==> src/rtl/bus_sequencer_if.sv <==
// Bus sequencer interface.
// Purpose: groups the run-control, memory-ready, IR and datapath strobe
// signals that pass between the sequencer and the rest of the CPU.
// Ports (signals):
//   start, mem_rdy, ir[31:0]          : driven toward the sequencer
//   bus_sel[4:0], mar_in, pc_in,
//   inc_pc, read, mdr_in, ir_in,
//   y_in, z_in, hi_in, lo_in,
//   r_in[15:0], alu_op[4:0],
//   busy, done, illegal               : driven by the sequencer
// Modports:
//   master : the sequencer's view (drives bus select and strobes)
//   slave  : the datapath / run-control view
interface bus_sequencer_if;
  logic        start;
  logic        mem_rdy;
  logic [31:0] ir;

  logic [4:0]  bus_sel;
  logic        mar_in;
  logic        pc_in;
  logic        inc_pc;
  logic        read;
  logic        mdr_in;
  logic        ir_in;
  logic        y_in;
  logic        z_in;
  logic        hi_in;
  logic        lo_in;
  logic [15:0] r_in;
  logic [4:0]  alu_op;
  logic        busy;
  logic        done;
  logic        illegal;

  modport master (
    input  start, mem_rdy, ir,
    output bus_sel, mar_in, pc_in, inc_pc, read, mdr_in, ir_in,
           y_in, z_in, hi_in, lo_in, r_in, alu_op, busy, done, illegal
  );

  modport slave (
    output start, mem_rdy, ir,
    input  bus_sel, mar_in, pc_in, inc_pc, read, mdr_in, ir_in,
           y_in, z_in, hi_in, lo_in, r_in, alu_op, busy, done, illegal
  );
endinterface

==> src/rtl/bus_sequencer.sv <==
// Bus sequencer.
// Purpose: steps one instruction at a time through fetch (T0-T2) and
// register-register execute (T3-T6). It is the only driver of the 32:1 bus
// mux select and it pulses the register load strobes on the bus.
// Ports:
//   clk    : datapath clock, all state changes on its rising edge
//   reset  : asynchronous, active-high; forces IDLE immediately
//   bus    : bus_sequencer_if.master (start/mem_rdy/ir in; bus_sel,
//            strobes, r_in, alu_op, busy, done, illegal out)
module bus_sequencer (
  input  logic                   clk,
  input  logic                   reset,
  bus_sequencer_if.master        bus
);

  typedef enum logic [2:0] {
    S_IDLE,
    S_T0,
    S_T1,
    S_T2,
    S_T3,
    S_T4,
    S_T5,
    S_T6
  } state_t;

  // Fixed mux select codes for the non-register-file bus sources.
  localparam logic [4:0] SEL_ZHI  = 5'd5;
  localparam logic [4:0] SEL_ZLOW = 5'd4;
  localparam logic [4:0] SEL_PC   = 5'd3;
  localparam logic [4:0] SEL_MDR  = 5'd2;
  localparam logic [4:0] SEL_R0   = 5'd23;

  localparam logic [4:0] OP_MUL        = 5'd15;
  localparam logic [4:0] OP_DIV        = 5'd16;
  localparam logic [4:0] OP_LAST_LEGAL = 5'd16;

  state_t state_q;
  state_t state_d;

  logic [4:0] opcode;
  logic [3:0] ra;
  logic [3:0] rb;
  logic [3:0] rc;
  logic       ir_unused;

  assign opcode    = bus.ir[31:27];
  assign ra        = bus.ir[26:23];
  assign rb        = bus.ir[22:19];
  assign rc        = bus.ir[18:15];
  assign ir_unused = ^bus.ir[14:0];

  // State register; reset aborts any instruction in flight and all outputs
  // fall back to their IDLE decode without waiting for a clock edge.
  always_ff @(posedge clk or posedge reset) begin
    if (reset) begin
      state_q <= S_IDLE;
    end else begin
      state_q <= state_d;
    end
  end

  // Next-state and output decode. Outputs are a Moore decode of state_q,
  // except the T1 load of PC/MDR which waits on mem_rdy. Register sources
  // map to 23-n, which for a 4-bit n always lands in 8..23, so the undefined
  // mux inputs 24..31 can never be selected.
  always_comb begin
    state_d      = state_q;
    bus.bus_sel  = SEL_PC;
    bus.mar_in   = 1'b0;
    bus.pc_in    = 1'b0;
    bus.inc_pc   = 1'b0;
    bus.read     = 1'b0;
    bus.mdr_in   = 1'b0;
    bus.ir_in    = 1'b0;
    bus.y_in     = 1'b0;
    bus.z_in     = 1'b0;
    bus.hi_in    = 1'b0;
    bus.lo_in    = 1'b0;
    bus.r_in     = 16'h0000;
    bus.alu_op   = 5'd0;
    bus.done     = 1'b0;
    bus.illegal  = 1'b0;
    bus.busy     = (state_q != S_IDLE);

    case (state_q)
      S_IDLE: begin
        if (bus.start) begin
          state_d = S_T0;
        end
      end

      S_T0: begin
        bus.bus_sel = SEL_PC;
        bus.mar_in  = 1'b1;
        bus.inc_pc  = 1'b1;
        bus.z_in    = 1'b1;
        state_d     = S_T1;
      end

      // Memory wait loop: read stays asserted until the data is valid.
      S_T1: begin
        bus.bus_sel = SEL_ZLOW;
        bus.read    = 1'b1;
        if (bus.mem_rdy) begin
          bus.pc_in  = 1'b1;
          bus.mdr_in = 1'b1;
          state_d    = S_T2;
        end
      end

      S_T2: begin
        bus.bus_sel = SEL_MDR;
        bus.ir_in   = 1'b1;
        if (opcode <= OP_LAST_LEGAL) begin
          state_d = S_T3;
        end else begin
          bus.done    = 1'b1;
          bus.illegal = 1'b1;
          state_d     = S_IDLE;
        end
      end

      S_T3: begin
        bus.bus_sel = SEL_R0 - {1'b0, rb};
        bus.y_in    = 1'b1;
        state_d     = S_T4;
      end

      S_T4: begin
        bus.bus_sel = SEL_R0 - {1'b0, rc};
        bus.alu_op  = opcode;
        bus.z_in    = 1'b1;
        state_d     = S_T5;
      end

      // mul/div produce a 64-bit result that goes to LO/HI instead of Ra.
      S_T5: begin
        bus.bus_sel = SEL_ZLOW;
        if ((opcode == OP_MUL) || (opcode == OP_DIV)) begin
          bus.lo_in = 1'b1;
          state_d   = S_T6;
        end else begin
          bus.r_in = 16'h0001 << ra;
          bus.done = 1'b1;
          state_d  = S_IDLE;
        end
      end

      S_T6: begin
        bus.bus_sel = SEL_ZHI;
        bus.hi_in   = 1'b1;
        bus.done    = 1'b1;
        state_d     = S_IDLE;
      end

      default: begin
        state_d = S_IDLE;
      end
    endcase
  end

endmodule

==> src/flat_wrapper.sv <==
// flat-port wrapper written by rule: the top's interface ports become plain ports
module bus_sequencer_flat 
  (clk, reset, bus_start, bus_mem_rdy, bus_ir, bus_bus_sel, bus_mar_in, bus_pc_in, bus_inc_pc, bus_read, bus_mdr_in, bus_ir_in, bus_y_in, bus_z_in, bus_hi_in, bus_lo_in, bus_r_in, bus_alu_op, bus_busy, bus_done, bus_illegal);
  bus_sequencer_if bus_i ();
  input  logic clk;
  input  logic reset;
  input wire logic [$bits(bus_i.start)-1:0] bus_start;
  input wire logic [$bits(bus_i.mem_rdy)-1:0] bus_mem_rdy;
  input wire logic [$bits(bus_i.ir)-1:0] bus_ir;
  output wire logic [$bits(bus_i.bus_sel)-1:0] bus_bus_sel;
  output wire logic [$bits(bus_i.mar_in)-1:0] bus_mar_in;
  output wire logic [$bits(bus_i.pc_in)-1:0] bus_pc_in;
  output wire logic [$bits(bus_i.inc_pc)-1:0] bus_inc_pc;
  output wire logic [$bits(bus_i.read)-1:0] bus_read;
  output wire logic [$bits(bus_i.mdr_in)-1:0] bus_mdr_in;
  output wire logic [$bits(bus_i.ir_in)-1:0] bus_ir_in;
  output wire logic [$bits(bus_i.y_in)-1:0] bus_y_in;
  output wire logic [$bits(bus_i.z_in)-1:0] bus_z_in;
  output wire logic [$bits(bus_i.hi_in)-1:0] bus_hi_in;
  output wire logic [$bits(bus_i.lo_in)-1:0] bus_lo_in;
  output wire logic [$bits(bus_i.r_in)-1:0] bus_r_in;
  output wire logic [$bits(bus_i.alu_op)-1:0] bus_alu_op;
  output wire logic [$bits(bus_i.busy)-1:0] bus_busy;
  output wire logic [$bits(bus_i.done)-1:0] bus_done;
  output wire logic [$bits(bus_i.illegal)-1:0] bus_illegal;
  assign bus_i.start = bus_start;
  assign bus_i.mem_rdy = bus_mem_rdy;
  assign bus_i.ir = bus_ir;
  assign bus_bus_sel = bus_i.bus_sel;
  assign bus_mar_in = bus_i.mar_in;
  assign bus_pc_in = bus_i.pc_in;
  assign bus_inc_pc = bus_i.inc_pc;
  assign bus_read = bus_i.read;
  assign bus_mdr_in = bus_i.mdr_in;
  assign bus_ir_in = bus_i.ir_in;
  assign bus_y_in = bus_i.y_in;
  assign bus_z_in = bus_i.z_in;
  assign bus_hi_in = bus_i.hi_in;
  assign bus_lo_in = bus_i.lo_in;
  assign bus_r_in = bus_i.r_in;
  assign bus_alu_op = bus_i.alu_op;
  assign bus_busy = bus_i.busy;
  assign bus_done = bus_i.done;
  assign bus_illegal = bus_i.illegal;
  bus_sequencer u_core (.clk(clk), .reset(reset), .bus(bus_i));
endmodule
==> config.mk <==
export PLATFORM = ihp-sg13g2
export DESIGN_NAME = bus_sequencer_flat
export DESIGN_NICKNAME = d
export VERILOG_FILES = /design/src/rtl/bus_sequencer_if.sv /design/src/rtl/bus_sequencer.sv /design/src/flat_wrapper.sv
export SDC_FILE = /design/constraint.sdc
export NUM_CORES = 1
export LEC_CHECK = 0
export BUFFER_PORTS_ARGS = -buffer_cell sg13g2_buf_2
export CORE_AREA = 35 35 98 101
export DETAILED_ROUTE_END_ITERATION = 8
export DIE_AREA = 0 0 133 136
export HOLD_SLACK_MARGIN = 0.06
export MAX_ROUTING_LAYER = Metal4
export SLEW_MARGIN = 30
export SYNTH_ARGS = -nofsm -noshare
export SYNTH_HDL_FRONTEND = slang
export SYNTH_SLANG_ARGS = --single-unit
==> constraint.sdc <==
create_clock -name clk -period 0.9 [get_ports clk]
set_clock_uncertainty 0.1 [all_clocks]
set_input_delay 0.045 -clock clk [delete_from_list [all_inputs] [get_ports clk]]
set_output_delay 0.045 -clock clk [all_outputs]
set_load 0.005 [all_outputs]
==> ihp-sg13g2_excerpts/config.mk <==
# From ihp-sg13g2/config.mk (excerpt)
# The design's config.mk overrides what is set with ?=.
export DONT_USE_CELLS += \
sg13g2_lgcp_1 \
sg13g2_sighold \
sg13g2_slgcp_1 \
sg13g2_dfrbp_2
export IO_PLACER_V ?= Metal2
export IO_PLACER_H ?= Metal3
export MIN_ROUTING_LAYER    ?= Metal2
export MAX_ROUTING_LAYER    ?= Metal5
==> ihp-sg13g2_excerpts/tech.lef <==
# From ihp-sg13g2/lef/sg13g2_tech.lef (excerpt)
LAYER Metal2
  TYPE ROUTING ;
  DIRECTION VERTICAL ;
  PITCH 0.48 ;
  WIDTH 0.20 ;
END Metal2
LAYER Metal3
  TYPE ROUTING ;
  DIRECTION HORIZONTAL ;
  PITCH 0.42 ;
  WIDTH 0.20 ;
END Metal3
LAYER Metal4
  TYPE ROUTING ;
  DIRECTION VERTICAL ;
  PITCH 0.48 ;
  WIDTH 0.20 ;
END Metal4
LAYER Metal5
  TYPE ROUTING ;
  DIRECTION HORIZONTAL ;
  PITCH 0.42 ;
  WIDTH 0.20 ;
END Metal5
# From ihp-sg13g2/lef/sg13g2_stdcell.lef (excerpt)
SITE CoreSite
  CLASS CORE ;
  SIZE 0.48 BY 3.78 ;
END CoreSite
==> ihp-sg13g2_excerpts/setRC.tcl <==
# From ihp-sg13g2/setRC.tcl (excerpt)
# kohm/um and pF/um, for estimates until the routed wires are extracted.
set_layer_rc -layer Metal2 -resistance 2.53519E-03 -capacitance 1.69121E-04
set_layer_rc -layer Metal3 -resistance 1.54329E-03 -capacitance 1.82832E-04
set_layer_rc -layer Metal4 -resistance 6.31424E-04 -capacitance 1.66454E-04
set_layer_rc -layer Metal5 -resistance 6.84051E-04 -capacitance 8.57431E-05
set_wire_rc -signal -resistance 2.07259E-03 -capacitance 1.73072E-04
set_wire_rc -clock -resistance 2.48603E-03 -capacitance 1.44812E-04
==> ihp-sg13g2_excerpts/cells.lib <==
/* Parts of the Liberty data used for synthesis and timing (excerpt, values as in the source). It
   holds, for a selection of cell families, the type with the most total area after synthesis of run
   1. It also covers part of the worst setup path after layout of run 1. Some of that path's arcs
   have their delay table, with only the index points near the path's slews and loads. Other cells,
   attributes and tables are omitted. */
/* ihp-sg13g2/lib/sg13g2_stdcell_typ_1p20V_25C.lib */
library (sg13g2_stdcell_typ_1p20V_25C) {
  delay_model : table_lookup;
  capacitive_load_unit (1,pf);
  leakage_power_unit : "1pW";
  time_unit : "1ns";
  voltage_unit : "1V";
  input_threshold_pct_fall : 50;
  input_threshold_pct_rise : 50;
  nom_temperature : 25;
  nom_voltage : 1.2;
  output_threshold_pct_fall : 50;
  output_threshold_pct_rise : 50;
  slew_lower_threshold_pct_fall : 20;
  slew_lower_threshold_pct_rise : 20;
  slew_upper_threshold_pct_fall : 80;
  slew_upper_threshold_pct_rise : 80;
  operating_conditions (sg13g2_stdcell_typ_1p20V_25C) {
    process : 1;
    temperature : 25;
    voltage : 1.2;
  }
  lu_table_template (TIMING_DELAY_7x7ds1) {
    variable_1 : input_net_transition;
    variable_2 : total_output_net_capacitance;
  }
  cell (sg13g2_and2_1) {
    area : 9.072;
    cell_leakage_power : 137.61;
    pin (X) {
      direction : "output";
      function : "(A*B)";
      max_capacitance : 0.3;
      timing () {
        related_pin : "A";
        timing_sense : positive_unate;
        timing_type : combinational;
        cell_rise (TIMING_DELAY_7x7ds1) {
          index_1 ("0.0186, 0.0966");
          index_2 ("0.001, 0.0234, 0.039");
          values ( \
            "0.0662975, 0.135082, 0.178785", \
            "0.0984872, 0.168245, 0.211872" \
          );
        }
      }
    }
    pin (A) {
      direction : "input";
      capacitance : 0.00254256;
      rise_capacitance : 0.00254437;
      fall_capacitance : 0.00254074;
    }
    pin (B) {
      direction : "input";
      capacitance : 0.00253612;
      rise_capacitance : 0.0025895;
      fall_capacitance : 0.00248274;
    }
  }
  cell (sg13g2_buf_2) {
    area : 9.072;
    pin (X) {
      direction : "output";
      function : "A";
      max_capacitance : 0.6;
      timing () {
        related_pin : "A";
        timing_sense : positive_unate;
        timing_type : combinational;
        cell_rise (TIMING_DELAY_7x7ds1) {
          index_1 ("0.0186, 0.0966");
          index_2 ("0.001, 0.0468");
          values ( \
            "0.0560683, 0.126202", \
            "0.0935084, 0.164723" \
          );
        }
      }
    }
    pin (A) {
      direction : "input";
      capacitance : 0.00261926;
      rise_capacitance : 0.002663;
      fall_capacitance : 0.00257552;
    }
  }
  cell (sg13g2_dfrbpq_1) {
    area : 48.9888;
    cell_leakage_power : 510.516;
    pin (Q) {
      direction : "output";
      function : "IQ";
      max_capacitance : 0.3;
    }
    pin (CLK) {
      direction : "input";
      capacitance : 0.00276968;
      rise_capacitance : 0.00296935;
      fall_capacitance : 0.00253673;
    }
    pin (D) {
      direction : "input";
      capacitance : 0.00141962;
      rise_capacitance : 0.00140953;
      fall_capacitance : 0.00142972;
    }
    pin (RESET_B) {
      direction : "input";
      capacitance : 0.00508666;
      rise_capacitance : 0.00509659;
      fall_capacitance : 0.00507838;
    }
    ff (IQ,IQN) {
      clear : "RESET_B'";
      clocked_on : "CLK";
      next_state : "D";
    }
  }
  cell (sg13g2_dfrbpq_2) {
    area : 50.8032;
    pin (Q) {
      direction : "output";
      function : "IQ";
      max_capacitance : 0.6;
      timing () {
        related_pin : "CLK";
        timing_sense : non_unate;
        timing_type : rising_edge;
        cell_rise (TIMING_DELAY_7x7ds1) {
          index_1 ("0.0186, 0.0966");
          index_2 ("0.001, 0.0468");
          values ( \
            "0.167479, 0.239245", \
            "0.205028, 0.276785" \
          );
        }
      }
    }
    pin (CLK) {
      direction : "input";
      capacitance : 0.00277906;
      rise_capacitance : 0.00297907;
      fall_capacitance : 0.00254571;
    }
    pin (D) {
      direction : "input";
      capacitance : 0.00142328;
      rise_capacitance : 0.00141333;
      fall_capacitance : 0.00143324;
    }
    pin (RESET_B) {
      direction : "input";
      capacitance : 0.00513072;
      rise_capacitance : 0.00514108;
      fall_capacitance : 0.00512209;
    }
    ff (IQ,IQN) {
      clear : "RESET_B'";
      clocked_on : "CLK";
      next_state : "D";
    }
  }
  cell (sg13g2_nor2_1) {
    area : 7.2576;
    cell_leakage_power : 82.9235;
    pin (Y) {
      direction : "output";
      function : "!(A+B)";
      max_capacitance : 0.3;
    }
    pin (A) {
      direction : "input";
      capacitance : 0.00304068;
      rise_capacitance : 0.00301218;
      fall_capacitance : 0.00306918;
    }
    pin (B) {
      direction : "input";
      capacitance : 0.00291906;
      rise_capacitance : 0.00299277;
      fall_capacitance : 0.00284534;
    }
  }
  cell (sg13g2_nor2b_2) {
    area : 12.7008;
    pin (Y) {
      direction : "output";
      function : "!(A+!B_N)";
      max_capacitance : 0.6;
      timing () {
        related_pin : "B_N";
        timing_sense : positive_unate;
        timing_type : combinational;
        cell_rise (TIMING_DELAY_7x7ds1) {
          index_1 ("0.0186, 0.0966, 0.174");
          index_2 ("0.001, 0.0468");
          values ( \
            "0.0785573, 0.213982", \
            "0.116584, 0.252127", \
            "0.14183, 0.278166" \
          );
        }
      }
    }
    pin (A) {
      direction : "input";
      capacitance : 0.00567165;
      rise_capacitance : 0.00582798;
      fall_capacitance : 0.00551533;
    }
    pin (B_N) {
      direction : "input";
      capacitance : 0.00268047;
      rise_capacitance : 0.00272502;
      fall_capacitance : 0.00263592;
    }
  }
}
## Yosys cells after proc, flatten, opt, wreduce, memory -nomap -nowiden

Index checks and enable logic that the tools add are counted.

- Register bits after elaboration: 3
- Input bits: 36
- Output and inout bits: 39
- Logic and storage cells: 45

- Add/sub/neg operators: 2
- $lt $le $gt $ge: 1
- Equality and inequality tests: 11
- Shift-type cells: 1
- Multiplexer cells: 23
- Reduce and logical (&&, ||, !) cells: 6

Operators by type and width:

| cell | count |
|---|---|
| 16-bit two-way mux | 2 |
| 5-bit case mux with 5 select lines | 1 |
| 3-bit case mux with 8 select lines | 1 |
| 1-bit by 4-bit left shift with 16-bit output, first input constant | 1 |
| 1-bit two-way mux | 13 |
| 3-bit equality test, second input constant | 4 |
| 3-bit two-way mux | 4 |
| 5-bit by 4-bit subtractor with 5-bit output, first input constant | 2 |
| 3-bit by 2-bit equality test with 1-bit output, second input constant | 2 |
| 5-bit by 4-bit equality test with 1-bit output, second input constant | 1 |
| 5-bit equality test, second input constant | 1 |
| 5-bit <= comparator, second input constant | 1 |
| 5-bit two-way mux | 1 |
| 2-bit != test, second input constant | 2 |
| 2-bit OR reduction | 2 |
| 3-bit by 1-bit equality test with 1-bit output, second input constant | 1 |
| 3-bit zero test | 1 |
| 1-bit case mux with 3 select lines | 1 |
| 3-bit nonzero test | 1 |
| 2-bit AND reduction | 1 |
| 1-bit logical OR | 1 |

## Logic depth before layout (Yosys ltp)

Gate-level depths: netlist of run 1.

- Word-level depth: 4
- Depth in mapped cells: 5
- Mapped depth without buffers: 4

## Least setup slack after synthesis of run 1

Ideal clock, no wire load.

- Path kind: reg2out
- Start point: register u_core.state_q[0]
- End point: output bus_mar_in
- Data arrival time: 0.713 ns
- Data required time: 0.755 ns
- Slack: 0.042 ns
- Cell stages (with the launch flop): 6
- Path buffers: 3
- Cells stage by stage: dfrbpq_1 > buf_4 > buf_2 > nor2b_1 > and2_1 > buf_1

- Longest elaborated chain between the ends: 2

Ends and longest elaborated chain:

| item | line | RTL |
|---|---|---|
| start, declared | bus_sequencer.sv:38 | `state_t state_q;` |
| start signal, assigned | bus_sequencer.sv:59 | `state_q <= state_d;` |
| 3-bit by 1-bit equality test with 1-bit output | n/a |  |
| 1-bit two-way mux | n/a |  |
| end, declared | flat_wrapper.sv:11 | `output wire logic [$bits(bus_i.mar_in)-1:0] bus_mar_in;` |

No other way between the ends.

## Worst setup path after layout of run 1

- Start point: register u_core.state_q[1]
- End point: output bus_mdr_in

- Longest elaborated chain between the ends: 2

Ends and longest elaborated chain:

| item | line | RTL |
|---|---|---|
| 3-bit by 2-bit equality test with 1-bit output | bus_sequencer.sv:86 | `case (state_q)` |
| 1-bit two-way mux | bus_sequencer.sv:86 |  |
| end, declared | flat_wrapper.sv:15 | `output wire logic [$bits(bus_i.mdr_in)-1:0] bus_mdr_in;` |

No other way between the ends.

## The excerpt's cells in the synthesized netlist of run 1

Instances and area:

| cell type | count | area (um^2) |
|---|---|---|
| dfrbpq_1 | 3 | 147.0 |
| and2_1 | 14 | 127.0 |
| nor2_1 | 15 | 108.9 |
| buf_2 | 1 | 9.1 |
| types not in the excerpt (20) | 54 | 538.9 |
| total | 87 | 930.8 |

## Slew, load and delay along the final worst setup path of run 1

With extracted wires. A load is pins plus wire; the timer also models wire resistance, so a delay can differ from the table's value at that load.

- Path kind: reg2out
- Launch clock arrival: 0.1318 ns

Arcs:

| cell type | timing arc | edges | input wire delay (ns) | slew at the input (ns) | load (pF) | cell delay (ns) | arrival at the output (ns) |
|---|---|---|---|---|---|---|---|
| dfrbpq_2 | CLK -> Q | rise -> rise | 0.0000 | 0.0272 | 0.0210 | 0.2026 | 0.3345 |
| buf_2 | A -> X | rise -> rise | 0.0004 | 0.0547 | 0.0133 | 0.0924 | 0.4272 |
| nor2b_2 | B_N -> Y | rise -> rise | 0.0000 | 0.0388 | 0.0113 | 0.1188 | 0.5461 |
| nor2b_2 | B_N -> Y | rise -> rise | 0.0001 | 0.0667 | 0.0068 | 0.1192 | 0.6654 |
| and2_1 | A -> X | rise -> rise | 0.0001 | 0.0492 | 0.0074 | 0.0986 | 0.7640 |
| buf_2 | A -> X | rise -> rise | 0.0001 | 0.0426 | 0.0114 | 0.0834 | 0.8476 |

- Data arrival time: 0.8478 ns
- Data required time: 0.7550 ns
- Slack: -0.0928 ns

==> results of run 1 <==
[critical path: cells and delay by family (launching register included)]
kind          cells  cell delay [ns]
flops             1             0.20
simple gates      3             0.34
buf+inv           2             0.17
[power groups by stage]
stage | clock network, uW | logic (uW) | registers (uW)
after floorplan | 0 | 518 | 299
after global placement | 0 | 971 | 317
after detailed placement | 0 | 988 | 318
after CTS | 112 | 1140 | 338
after global routing | 120 | 1250 | 344
final | 110 | 1140 | 336
[Yosys cell counts, drive strengths merged]
master,number
nor2,15
and2,14
nor2b,12
buf,5
inv,5
nand2,5
o21ai,5
a21o,4
a21oi,3
dfrbpq,3
mux2,3
nand3,3
nand2b,2
nand4,2
a221oi,1
and4,1
nand3b,1
nor4,1
or3,1
or4,1
[stage by stage]
step                total power, uW  hold slack (ns)
floorplan                     817.3          0.04830
global placement               1288           0.1893
detailed placement             1306           0.1913
CTS                            1594          0.08649
global route                   1712           0.1032
finish                         1582          0.08720
[per-layer routing]
| metal | vias to the layer above | track usage, % | wire length [um] |
|---|---|---|---|
| Metal3 | 4 | 6.781 | 2619 |
| Metal1 | 467 | - | - |
| Metal5 | - | - | 0 |
| Metal4 | 0 | 0 | 9 |
| Metal2 | 347 | 7.226 | 2184 |
[repair_timing]
| action | in CTS | in global routing |
|---|---|---|
| pin swaps | 16 | 9 |
| hold buffers | 2 | 0 |
| setup buffers | 8 | 1 |
| setup endpoints to repair | 39 | 40 |
| resized for setup | 29 | 4 |
| endpoints found under the hold margin | 4 | 0 |
[worst max-delay path by stage]
stage,from,depth (start not counted),slack (ns),endpoint
CTS,u_core.state_q[1]$_DFFE_PP0P_,5,-0.10,bus_r_in[7]
detailed placement,u_core.state_q[1]$_DFFE_PP0P_,5,-0.09,bus_r_in[7]
floorplan,u_core.state_q[0]$_DFFE_PP0P_,5,0.04,bus_mar_in
global route,u_core.state_q[1]$_DFFE_PP0P_,4,-0.17,bus_r_in[8]
global placement,u_core.state_q[1]$_DFFE_PP0P_,5,-0.05,bus_r_in[3]
finish,u_core.state_q[1]$_DFFE_PP0P_,5,-0.09,bus_mdr_in
[cells by family after synthesis]
family,count (synthesis),share of synthesized area (%)
compound gates,13,14.81
buf+inv,10,7.992
simple gates,58,55.36
mux,3,6.043
flops,3,15.79
[area by class of cell]
type / instances / area [um^2] / area share, %
Clock buffer: 3 / 27.22 / 1.452
Clock inverter: 1 / 5.443 / 0.2904
Timing Repair Buffer: 89 / 874.5 / 46.66
Multi-Input combinational cell: 74 / 782.0 / 41.72
Inverter: 5 / 32.66 / 1.742
Sequential cell: 3 / 152.4 / 8.132
==> summary.txt, run 1 <==
DRC -> 0
CTS root buf -> buf_2
Max Fclk -> 1007 MHz
Largest Register -> u_core.state_q
Seq/Total Area, Yosys -> 15.79%
Worst Path Arrival -> 0.85 ns
outcome -> finished with violations
Setup violations, final -> 37
vias in the first global route -> 932
endpoint class of the critical path -> output port
Cell Int Power -> 962.8 uW
startpoint class of the critical path -> flip-flop
DRT antenna net count -> 0
Synth Register Bits -> 3
die width -> 133 um
CP cell instances -> buf_2, nor2b_2, nor2b_2, and2_1, buf_2
final core utilization -> 49.28%
H-tree depth -> 1
TritonCTS clock tree -> done
io pins -> 75
Netlist cell types -> 24
DRT Pass-1 Iters -> 4
Worst Path Max Fanout -> 4
failing checks -> negative setup slack
WS Path Type -> reg2out
R2R Setup Slk -> -0.04 ns
GPL Wtd Cong -> 0.7648
HP Class -> in2reg
unrepaired setup endpoints after global routing -> yes
period utilization -> 110.3%
routed vias -> 818
Worst-Skew Late Latency -> 0.13 ns
Clock Power Share -> 7.0%
clock-pin slew on the worst setup and hold paths -> 0.03 ns
Via density -> 4.674
Post-Place Setup Slack -> -0.08891 ns
area leader, netlist -> dfrbpq_1
post-route setup TNS -> -2.068 ns
drt total wl -> 4814 um
placed insts -> 162
Well Taps -> 0
layout cell share with drive strength beyond 1 -> 56.57%
Fillers -> 247
max incr delay on CP -> 0.20 ns
CP max-delay cell -> dfrbpq_2
slew of the pin with the lowest slew margin -> 0.1491 ns
YS warnings -> 1
largest net degree at the start of global routing -> 9
antenna violations before repair -> 0
initial core utilization -> 24.48%
start of the worst register-to-register path -> u_core.state_q[1]$_DFFE_PP0P_
worst hold path depth -> 4
share of the synthesized area in the top cell type -> 15.79%
hold endpoint -> u_core.state_q[0]$_DFFE_PP0P_
DP HPWL -> 4268 um
CP Data Required Time -> 0.75 ns
GRT Total Usage -> 4.860%
Die ar. -> 18090 um^2
peak supply drop -> 0.008212 V
R2R depth -> 6
Placed Instance Area -> 1579 um^2
mean post-synth cell area -> 10.70 um^2
area delta synth->final -> 101.4%
relative slew slack -> 94.06%
number of max-cap violations -> 0
FF-to-FF End -> u_core.state_q[2]$_DFFE_PP0P_
clk buf depth -> 2
TritonCTS Buffers -> 3
remaining global-route overflow -> 0
chip height -> 136 um
Final Hold Vio Count -> 0
CTS sink count -> 3
Sw Share -> 39.13%
power per cell area -> 844.0 nW/um^2
Finished Cell Area -> 1874 um^2
DR iter-0 viols -> 25
sequential share of power -> 21.2%
ranking of synthesized cells by area -> dfrbpq_1, and2_1, nor2_1, nor2b_1, a21o_1
switching pwr -> 619.0 uW
# rows -> 16
most frequent cells in the layout -> buf_2, buf_1, and2_1
core area -> 3803 um^2
max-fanout violation count -> 0
routed len/inst -> 27.51 um
Cell Area, Synth -> 930.8 um^2
Final #Nets -> 212
HP Start -> bus_mem_rdy
Slew Viols, Final -> 0
most common cell after layout, fill and taps aside -> buf_2
leading registers by flop count -> u_core.state_q x3
first-pass GRT wire length -> 6681 um
max reg flops -> 3
post-synth net total -> 123
final worst setup slack -> -0.09279 ns
# diodes -> 0
Synth Instances -> 87
Pleak -> 0.1341 uW
Final min period -> 0.9928 ns
Logic pwr share -> 71.8%
IO buf count -> 59
Non-Filler Instances -> 175
No activity file was read; power rests on OpenSTA's default activity.
==> run 2: changes to the inputs <==
--- a/config.mk
+++ b/config.mk
@@ -5,6 +5,7 @@
 export SDC_FILE = /design/constraint.sdc
 export NUM_CORES = 1
 export LEC_CHECK = 0
+export ABC_AREA = 1
 export BUFFER_PORTS_ARGS = -buffer_cell sg13g2_buf_2
 export CORE_AREA = 35 35 98 101
 export DETAILED_ROUTE_END_ITERATION = 8
==> run 2 against run 1 <==
Sequential power fell by 6.2%. Synthesized cell count up 21%. Fmax shrank 6.1%. Combinational power increased by 21%. Flip-flop and latch count stayed put. Critical endpoint is now bus_bus_sel[3]. Global-route usage up 0.062 points. Via count increased by 16%. Clock-buffer cell count unchanged. Critical path type unchanged. Clock power shrank 4%. Cell count up 13%. The run still ends with negative setup slack unresolved. Register-to-register slack got worse by 0.02 ns.
==> summary.txt, run 2 <==
outcome -> finished with violations (unchanged)
failing checks -> negative setup slack (unchanged)
Finished Cell Area -> 2105 um^2 (was 1874 um^2)
post-synth net total -> 141 (was 123)
vias in the first global route -> 960 (was 932)
Most used DFF post-synth -> dfrbpq_1 (unchanged)
DP HPWL -> 4353 um (was 4268 um)
Final min period -> 1.057 ns (was 0.9928 ns)
H-tree depth -> 1 (unchanged)
Register Area -> 150.6 um^2 (was 152.4 um^2)
Fillers -> 237 (was 247)
DRT Pass-1 Iters -> 4 (unchanged)
number of max-cap violations -> 0 (unchanged)
Pwr Total -> 1804 uW (was 1582 uW)
# rows -> 16 (unchanged)
drt total wl -> 5268 um (was 4814 um)
clk buf depth -> 2 (unchanged)
layout cell share with drive strength beyond 1 -> 63.45% (was 56.57%)
most frequent cells in the layout -> buf_2, nor3_2, buf_1 (was buf_2, buf_1, and2_1)
post-route setup TNS -> -4.143 ns (was -2.068 ns)
max-fanout violation count -> 0 (unchanged)
mean post-synth cell area -> 10.63 um^2 (was 10.70 um^2)
peak supply drop -> 0.003727 V (was 0.008212 V)
TritonCTS clock tree -> done (unchanged)
initial core utilization -> 29.34% (was 24.48%)
WS Path Type -> reg2out (unchanged)
Metal2 Routed Length -> 2625 um (was 2184 um)
final core utilization -> 55.34% (was 49.28%)
DRC -> 0 (unchanged)
Metal3 routed WL -> 2593 um (was 2619 um)
unrepaired setup endpoints after global routing -> yes (unchanged)
Well Taps -> 0 (unchanged)
Setup violations, final -> 37 (unchanged)
Worst Path Arrival -> 0.91 ns (was 0.85 ns)
Largest Register -> u_core.state_q (unchanged)
Worst Path Max Fanout -> 6 (was 4)
clock-pin slew on the worst setup and hold paths -> 0.03 ns (about the same)
IO buf count -> 59 (unchanged)
Seq/Total Area, Yosys -> 13.17% (was 15.79%)
share of the synthesized area in the top cell type -> 14.63% (was 15.79%)
Slew Viols, Final -> 0 (unchanged)
DRT antenna net count -> 0 (unchanged)
HP Class -> in2async (was in2reg)
io pins -> 75 (unchanged)
CP max-delay cell -> dfrbpq_2 (unchanged)
Pleak -> 0.1212 uW (was 0.1341 uW)
GRT Total Usage -> 4.921% (was 4.860%)
GPL Wtd Cong -> 0.7016 (was 0.7648)
Max Fclk -> 946.1 MHz (was 1007 MHz)
antenna violations before repair -> 0 (unchanged)
most common cell after layout, fill and taps aside -> buf_2 (unchanged)
YS warnings -> 1 (unchanged)
CTS sink count -> 3 (unchanged)
synth cell count leaders -> inv_1, nand3_1, nand2_1, nor3_2, nor3_1 (was nor2_1, and2_1, nor2b_1, nand2_1, o21ai_1)
Final Hold Vio Count -> 0 (unchanged)
footprint of the multi-input gates -> 858.2 um^2 (was 782.0 um^2)
power per cell area -> 856.9 nW/um^2 (was 844.0 nW/um^2)
# diodes -> 0 (unchanged)
endpoint class of the critical path -> output port (unchanged)
Synth Instances -> 105 (was 87)
Final #Nets -> 234 (was 212)
Cell Area, Synth -> 1116 um^2 (was 930.8 um^2)
relative slew slack -> 90.84% (was 94.06%)
start of the worst register-to-register path -> u_core.state_q[0]$_DFFE_PP0P_ (was u_core.state_q[1]$_DFFE_PP0P_)
FF-to-FF End -> u_core.state_q[0]$_DFFE_PP0P_ (was u_core.state_q[2]$_DFFE_PP0P_)
Die ar. -> 18090 um^2 (unchanged)
Synth Register Bits -> 3 (unchanged)
final worst setup slack -> -0.1569 ns (was -0.09279 ns)
max reg flops -> 3 (unchanged)
R2R Setup Slk -> -0.06 ns (was -0.04 ns)
WL Metal4 -> 48 um (was 9 um)
TritonCTS Buffers -> 3 (unchanged)
startpoint class of the critical path -> flip-flop (unchanged)
area leader, netlist -> nor3_2 (was dfrbpq_1)
CP Data Required Time -> 0.75 ns (about the same)
ranking of synthesized cells by area -> nor3_2, dfrbpq_1, nand3_1, inv_1, nand2_1 (was dfrbpq_1, and2_1, nor2_1, nor2b_1, a21o_1)
remaining global-route overflow -> 0 (unchanged)
core area -> 3803 um^2 (unchanged)
R2R depth -> 9 (was 6)
chip height -> 136 um (unchanged)
slew of the pin with the lowest slew margin -> 0.2296 ns (was 0.1491 ns)
die width -> 133 um (unchanged)
period utilization -> 117.4% (was 110.3%)
crit-path most repeated cell -> buf_2
largest net degree at the start of global routing -> 9 (unchanged)
Placed Instance Area -> 1696 um^2 (was 1579 um^2)
routed vias -> 946 (was 818)
leading registers by flop count -> u_core.state_q x3 (unchanged)
Via density -> 4.802 (was 4.674)
Worst-Skew Late Latency -> 0.13 ns (about the same)
routed len/inst -> 26.74 um (was 27.51 um)
max incr delay on CP -> 0.19 ns (was 0.20 ns)
DR iter-0 viols -> 40 (was 25)
CTS root buf -> buf_2 (unchanged)
first-pass GRT wire length -> 6940 um (was 6681 um)
CP cell instances -> inv_4, buf_2, buf_8, nand2_2, o21ai_1, and2_1, buf_2 (was buf_2, nor2b_2, nor2b_2, and2_1, buf_2)
area delta synth->final -> 88.62% (was 101.4%)
Netlist cell types -> 21 (was 24)
run 2: worst max-delay path: cells and delay by family, from the launching register on:
family	cells	cell delay, ns
simple gates	2	0.19
buf+inv	4	0.26
compound gates	1	0.15
flops	1	0.19
run 2: final cells by class:
cell class / instances / area share [%]
flip-flops and latches: 3 / 7.155
clock inverters: 1 / 0.2586
multi-input cells: 77 / 40.78
clock buffers: 3 / 1.293
repair buffers: 94 / 44.57
inverters: 19 / 5.948
run 2: report_power, final:
part           internal, uW  switching, uW
registers               281           34.2
logic                   716            666
clock network          68.2           37.4
total                  1070            738
run 2: worst max-delay path by stage:
| stage | cells after the start | endpoint | slack, ns | startpoint |
|---|---|---|---|---|
| 4_1_cts | 7 | bus_r_in[2] | -0.16 | u_core.state_q[0]$_DFFE_PP0P_ |
| 5_1_grt | 7 | bus_bus_sel[3] | -0.20 | u_core.state_q[0]$_DFFE_PP0P_ |
| 3_3_place_gp | 7 | bus_r_in[0] | -0.06 | u_core.state_q[0]$_DFFE_PP0P_ |
| 2_1_floorplan | 7 | bus_r_in[10] | 0.05 | u_core.state_q[1]$_DFFE_PP0P_ |
| 6_report | 7 | bus_bus_sel[3] | -0.16 | u_core.state_q[0]$_DFFE_PP0P_ |
| 3_5_place_dp | 7 | bus_r_in[0] | -0.06 | u_core.state_q[0]$_DFFE_PP0P_ |
run 2: cell families after synthesis:
kind of cell           share of synthesized area [%]
AO/OA/AOI/OAI                                  5.691
buffers and inverters                          19.84
flip-flops                                     13.17
AND/OR/NAND/NOR                                61.30
run 2: through the flow:
| step | setup slack [ns] | instances | hold WS [ns] |
|---|---|---|---|
| 6_report | -0.1569 | 197 | 0.06463 |
| 5_1_grt | -0.2027 | 197 | 0.07020 |
| 4_1_cts | -0.1619 | 192 | 0.06400 |
| 3_5_place_dp | -0.05981 | 176 | 0.1598 |
| 3_3_place_gp | -0.05502 | 176 | 0.1590 |
| 2_1_floorplan | 0.05450 | 105 | 0.04076 |
run 2: what timing repair did:
| action | CTS | global route |
|---|---|---|
| endpoints found under the setup margin | 34 | 42 |
| hold buffers | 1 | 0 |
| setup buffers | 12 | 9 |
| gates cloned | 0 | 0 |
| gates resized for setup | 29 | 20 |
| pin swaps | 7 | 12 |
| endpoints found under the hold margin | 1 | 0 |
run 2: layer usage:
layer | global-route usage, % | up-vias | part of all wire, %
Metal5 | - | - | 0
Metal4 | 0 | 0 | 0.91
Metal3 | 6.410 | 9 | 49
Metal2 | 7.911 | 417 | 50
Metal1 | - | 520 | -
==> run 3: changes to the inputs <==
--- a/config.mk
+++ b/config.mk
@@ -12,6 +12,7 @@
 export DIE_AREA = 0 0 133 136
 export HOLD_SLACK_MARGIN = 0.06
 export MAX_ROUTING_LAYER = Metal4
+export PLACE_DENSITY = 0.74
 export SLEW_MARGIN = 30
 export SYNTH_ARGS = -nofsm -noshare
 export SYNTH_HDL_FRONTEND = slang
==> run 3 against run 2 <==
The run still ends with negative setup slack unresolved. Clock-buffer cell count unchanged. Register-to-register slack about the same. Design area down 5.0%. Clock power up 4%. Largest cell class unchanged. Sequential power up 2%.
==> summary.txt, run 3 (synthesis results as in run 2) <==
Metal4 Usage GRT -> 0% (unchanged)
IO buf count -> 59 (unchanged)
DR iter-0 viols -> 21 (was 40)
vias in the first global route -> 926 (was 960)
initial core utilization -> 29.34% (unchanged)
leading registers by flop count -> u_core.state_q x3 (unchanged)
GRT Total Usage -> 4.921% (unchanged)
placed insts -> 175 (was 176)
max incr delay on CP -> 0.19 ns (about the same)
Fillers -> 253 (was 237)
failing checks -> negative setup slack (unchanged)
R2R depth -> 8 (was 9)
final worst setup slack -> -0.1654 ns (was -0.1569 ns)
Via density -> 4.984 (was 4.802)
outcome -> finished with violations (unchanged)
relative slew slack -> 90.64% (was 90.84%)
GR peak layer -> Metal2 (unchanged)
# rows -> 16 (unchanged)
area delta synth->final -> 79.19% (was 88.62%)
slew of the pin with the lowest slew margin -> 0.2348 ns (was 0.2296 ns)
clock-pin slew on the worst setup and hold paths -> 0.03 ns (about the same)
most common cell after layout, fill and taps aside -> buf_2 (unchanged)
critical path launch point -> u_core.state_q[0]$_DFFE_PP0P_ (unchanged)
DRC -> 0 (unchanged)
core area -> 3803 um^2 (unchanged)
Post-Place Setup Slack -> -0.1275 ns (was -0.05981 ns)
GPL Wtd Cong -> 0.7203 (was 0.7016)
Non-Filler Instances -> 189 (was 197)
DRT antenna net count -> 0 (unchanged)
io pins -> 75 (unchanged)
number of max-cap violations -> 0 (unchanged)
Max Fclk -> 938.6 MHz (was 946.1 MHz)
CP cell instances -> inv_4, nand2_2, nor2_2, nand3_1, buf_4, buf_16, nor3_2, buf_2 (was inv_4, buf_2, buf_8, nand2_2, o21ai_1, and2_1, buf_2)
first-pass GRT wire length -> 6818 um (was 6940 um)
fraction of Metal2 tracks used by global routing -> 7.226% (was 7.911%)
power per cell area -> 818.5 nW/um^2 (was 856.9 nW/um^2)
layout cell share with drive strength beyond 1 -> 58.73% (was 63.45%)
Register Area -> 152.4 um^2 (was 150.6 um^2)
TritonCTS clock tree -> done (unchanged)
Final #Nets -> 226 (was 234)
clk buf depth -> 2 (unchanged)
Worst Path Max Fanout -> 8 (was 6)
largest net degree at the start of global routing -> 9 (unchanged)
Well Taps -> 0 (unchanged)
routed len/inst -> 27.51 um (was 26.74 um)
CTS sink count -> 3 (unchanged)
R2R Setup Slk -> -0.07 ns (was -0.06 ns)
period utilization -> 118.4% (was 117.4%)
die width -> 133 um (unchanged)
most frequent cells in the layout -> buf_2, nor3_2, nand3_1 (was buf_2, nor3_2, buf_1)
unrepaired setup endpoints after global routing -> yes (unchanged)
CTS root buf -> buf_2 (unchanged)
H-tree depth -> 1 (unchanged)
FF-to-FF End -> u_core.state_q[0]$_DFFE_PP0P_ (unchanged)
WS Path Type -> reg2out (unchanged)
Largest Register -> u_core.state_q (unchanged)
HP Class -> in2async (unchanged)
final core utilization -> 52.58% (was 55.34%)
post-route setup TNS -> -4.159 ns (was -4.143 ns)
Hold WS -> 0.07036 ns (was 0.06463 ns)
Slew Viols, Final -> 0 (unchanged)
endpoint class of the critical path -> output port (unchanged)
remaining global-route overflow -> 0 (unchanged)
Pleak -> 0.1244 uW (was 0.1212 uW)
antenna violations before repair -> 0 (unchanged)
# diodes -> 0 (unchanged)
Worst Path Arrival -> 0.92 ns (was 0.91 ns)
max-fanout violation count -> 0 (unchanged)
Worst-Skew Late Latency -> 0.13 ns (about the same)
Worst Setup EP -> bus_r_in[2] (was bus_bus_sel[3])
start of the worst register-to-register path -> u_core.state_q[0]$_DFFE_PP0P_ (unchanged)
GR Util Metal3 -> 6.938% (was 6.410%)
DP HPWL -> 4409 um (was 4353 um)
Setup violations, final -> 36 (was 37)
peak supply drop -> 0.01072 V (was 0.003727 V)
CP Data Required Time -> 0.75 ns (about the same)
DRT Pass-1 Iters -> 4 (unchanged)
routed vias -> 942 (was 946)
Final Hold Vio Count -> 0 (unchanged)
max reg flops -> 3 (unchanged)
Final min period -> 1.065 ns (was 1.057 ns)
TritonCTS Buffers -> 3 (unchanged)
Die ar. -> 18090 um^2 (unchanged)
CP max-delay cell -> dfrbpq_2 (unchanged)
drt total wl -> 5200 um (was 5268 um)
chip height -> 136 um (unchanged)
startpoint class of the critical path -> flip-flop (unchanged)
footprint of the multi-input gates -> 834.6 um^2 (was 858.2 um^2)
[run 3: changes by cell type in the layout (fill, tap and decap cells not counted), sizes merged]
cell / change
buf: -8
[run 3: routing by layer]
| layer | vias up | share of wire, % | wire (um) |
|---|---|---|---|
| Metal2 | 418 | 46 | 2403 |
| Metal5 | - | 0 | 0 |
| Metal3 | 17 | 52 | 2706 |
| Metal4 | 0 | 1.7 | 89 |
| Metal1 | 507 | - | - |
[run 3: worst max-delay path, delay by kind of cell (launching register included)]
kind	cells	cell delay, ns
flip-flops	1	0.19
AND/OR/NAND/NOR	4	0.28
buffers and inverters	4	0.32
[run 3: repair_timing]
item / CTS / global route
setup buffers: 3 / 6
resized for setup: 19 / 13
setup endpoints to repair: 41 / 41
hold buffers: 1 / 0
pin swaps: 6 / 5
endpoints found under the hold margin: 1 / 0
[run 3: per-stage QoR]
stage                     cell area (um^2)  total power [uW]
after CTS                             1883              1510
after floorplan                       1116             825.9
after global placement                1693              1265
after detailed placement              1693              1279
final                                 1999              1637
after global routing                  1999              1758
[run 3: final cells by class]
type / instances / share of cell area (%)
sequential: 3 / 7.623
multi-input combinational: 77 / 41.74
inverter: 19 / 6.171
clock inverter: 1 / 0.2722
clock buffer: 3 / 1.361
timing repair buffer: 86 / 42.83
[run 3: report_power, final]
group / internal (uW) / switching, uW
combinational: 593 / 613
sequential: 284 / 35.7
clock: 68.2 / 42.1
[run 3: worst min-delay path by stage]
stage	start	end	slack, ns	depth (start not counted)
global route	reset	u_core.state_q[2]$_DFFE_PP0P_	0.08	2
detailed placement	bus_start	u_core.state_q[0]$_DFFE_PP0P_	0.16	3
finish	reset	u_core.state_q[2]$_DFFE_PP0P_	0.07	2
floorplan	bus_ir[31]	bus_alu_op[4]	0.04	2
CTS	bus_mem_rdy	u_core.state_q[0]$_DFFE_PP0P_	0.06	5
global placement	bus_start	u_core.state_q[0]$_DFFE_PP0P_	0.16	3
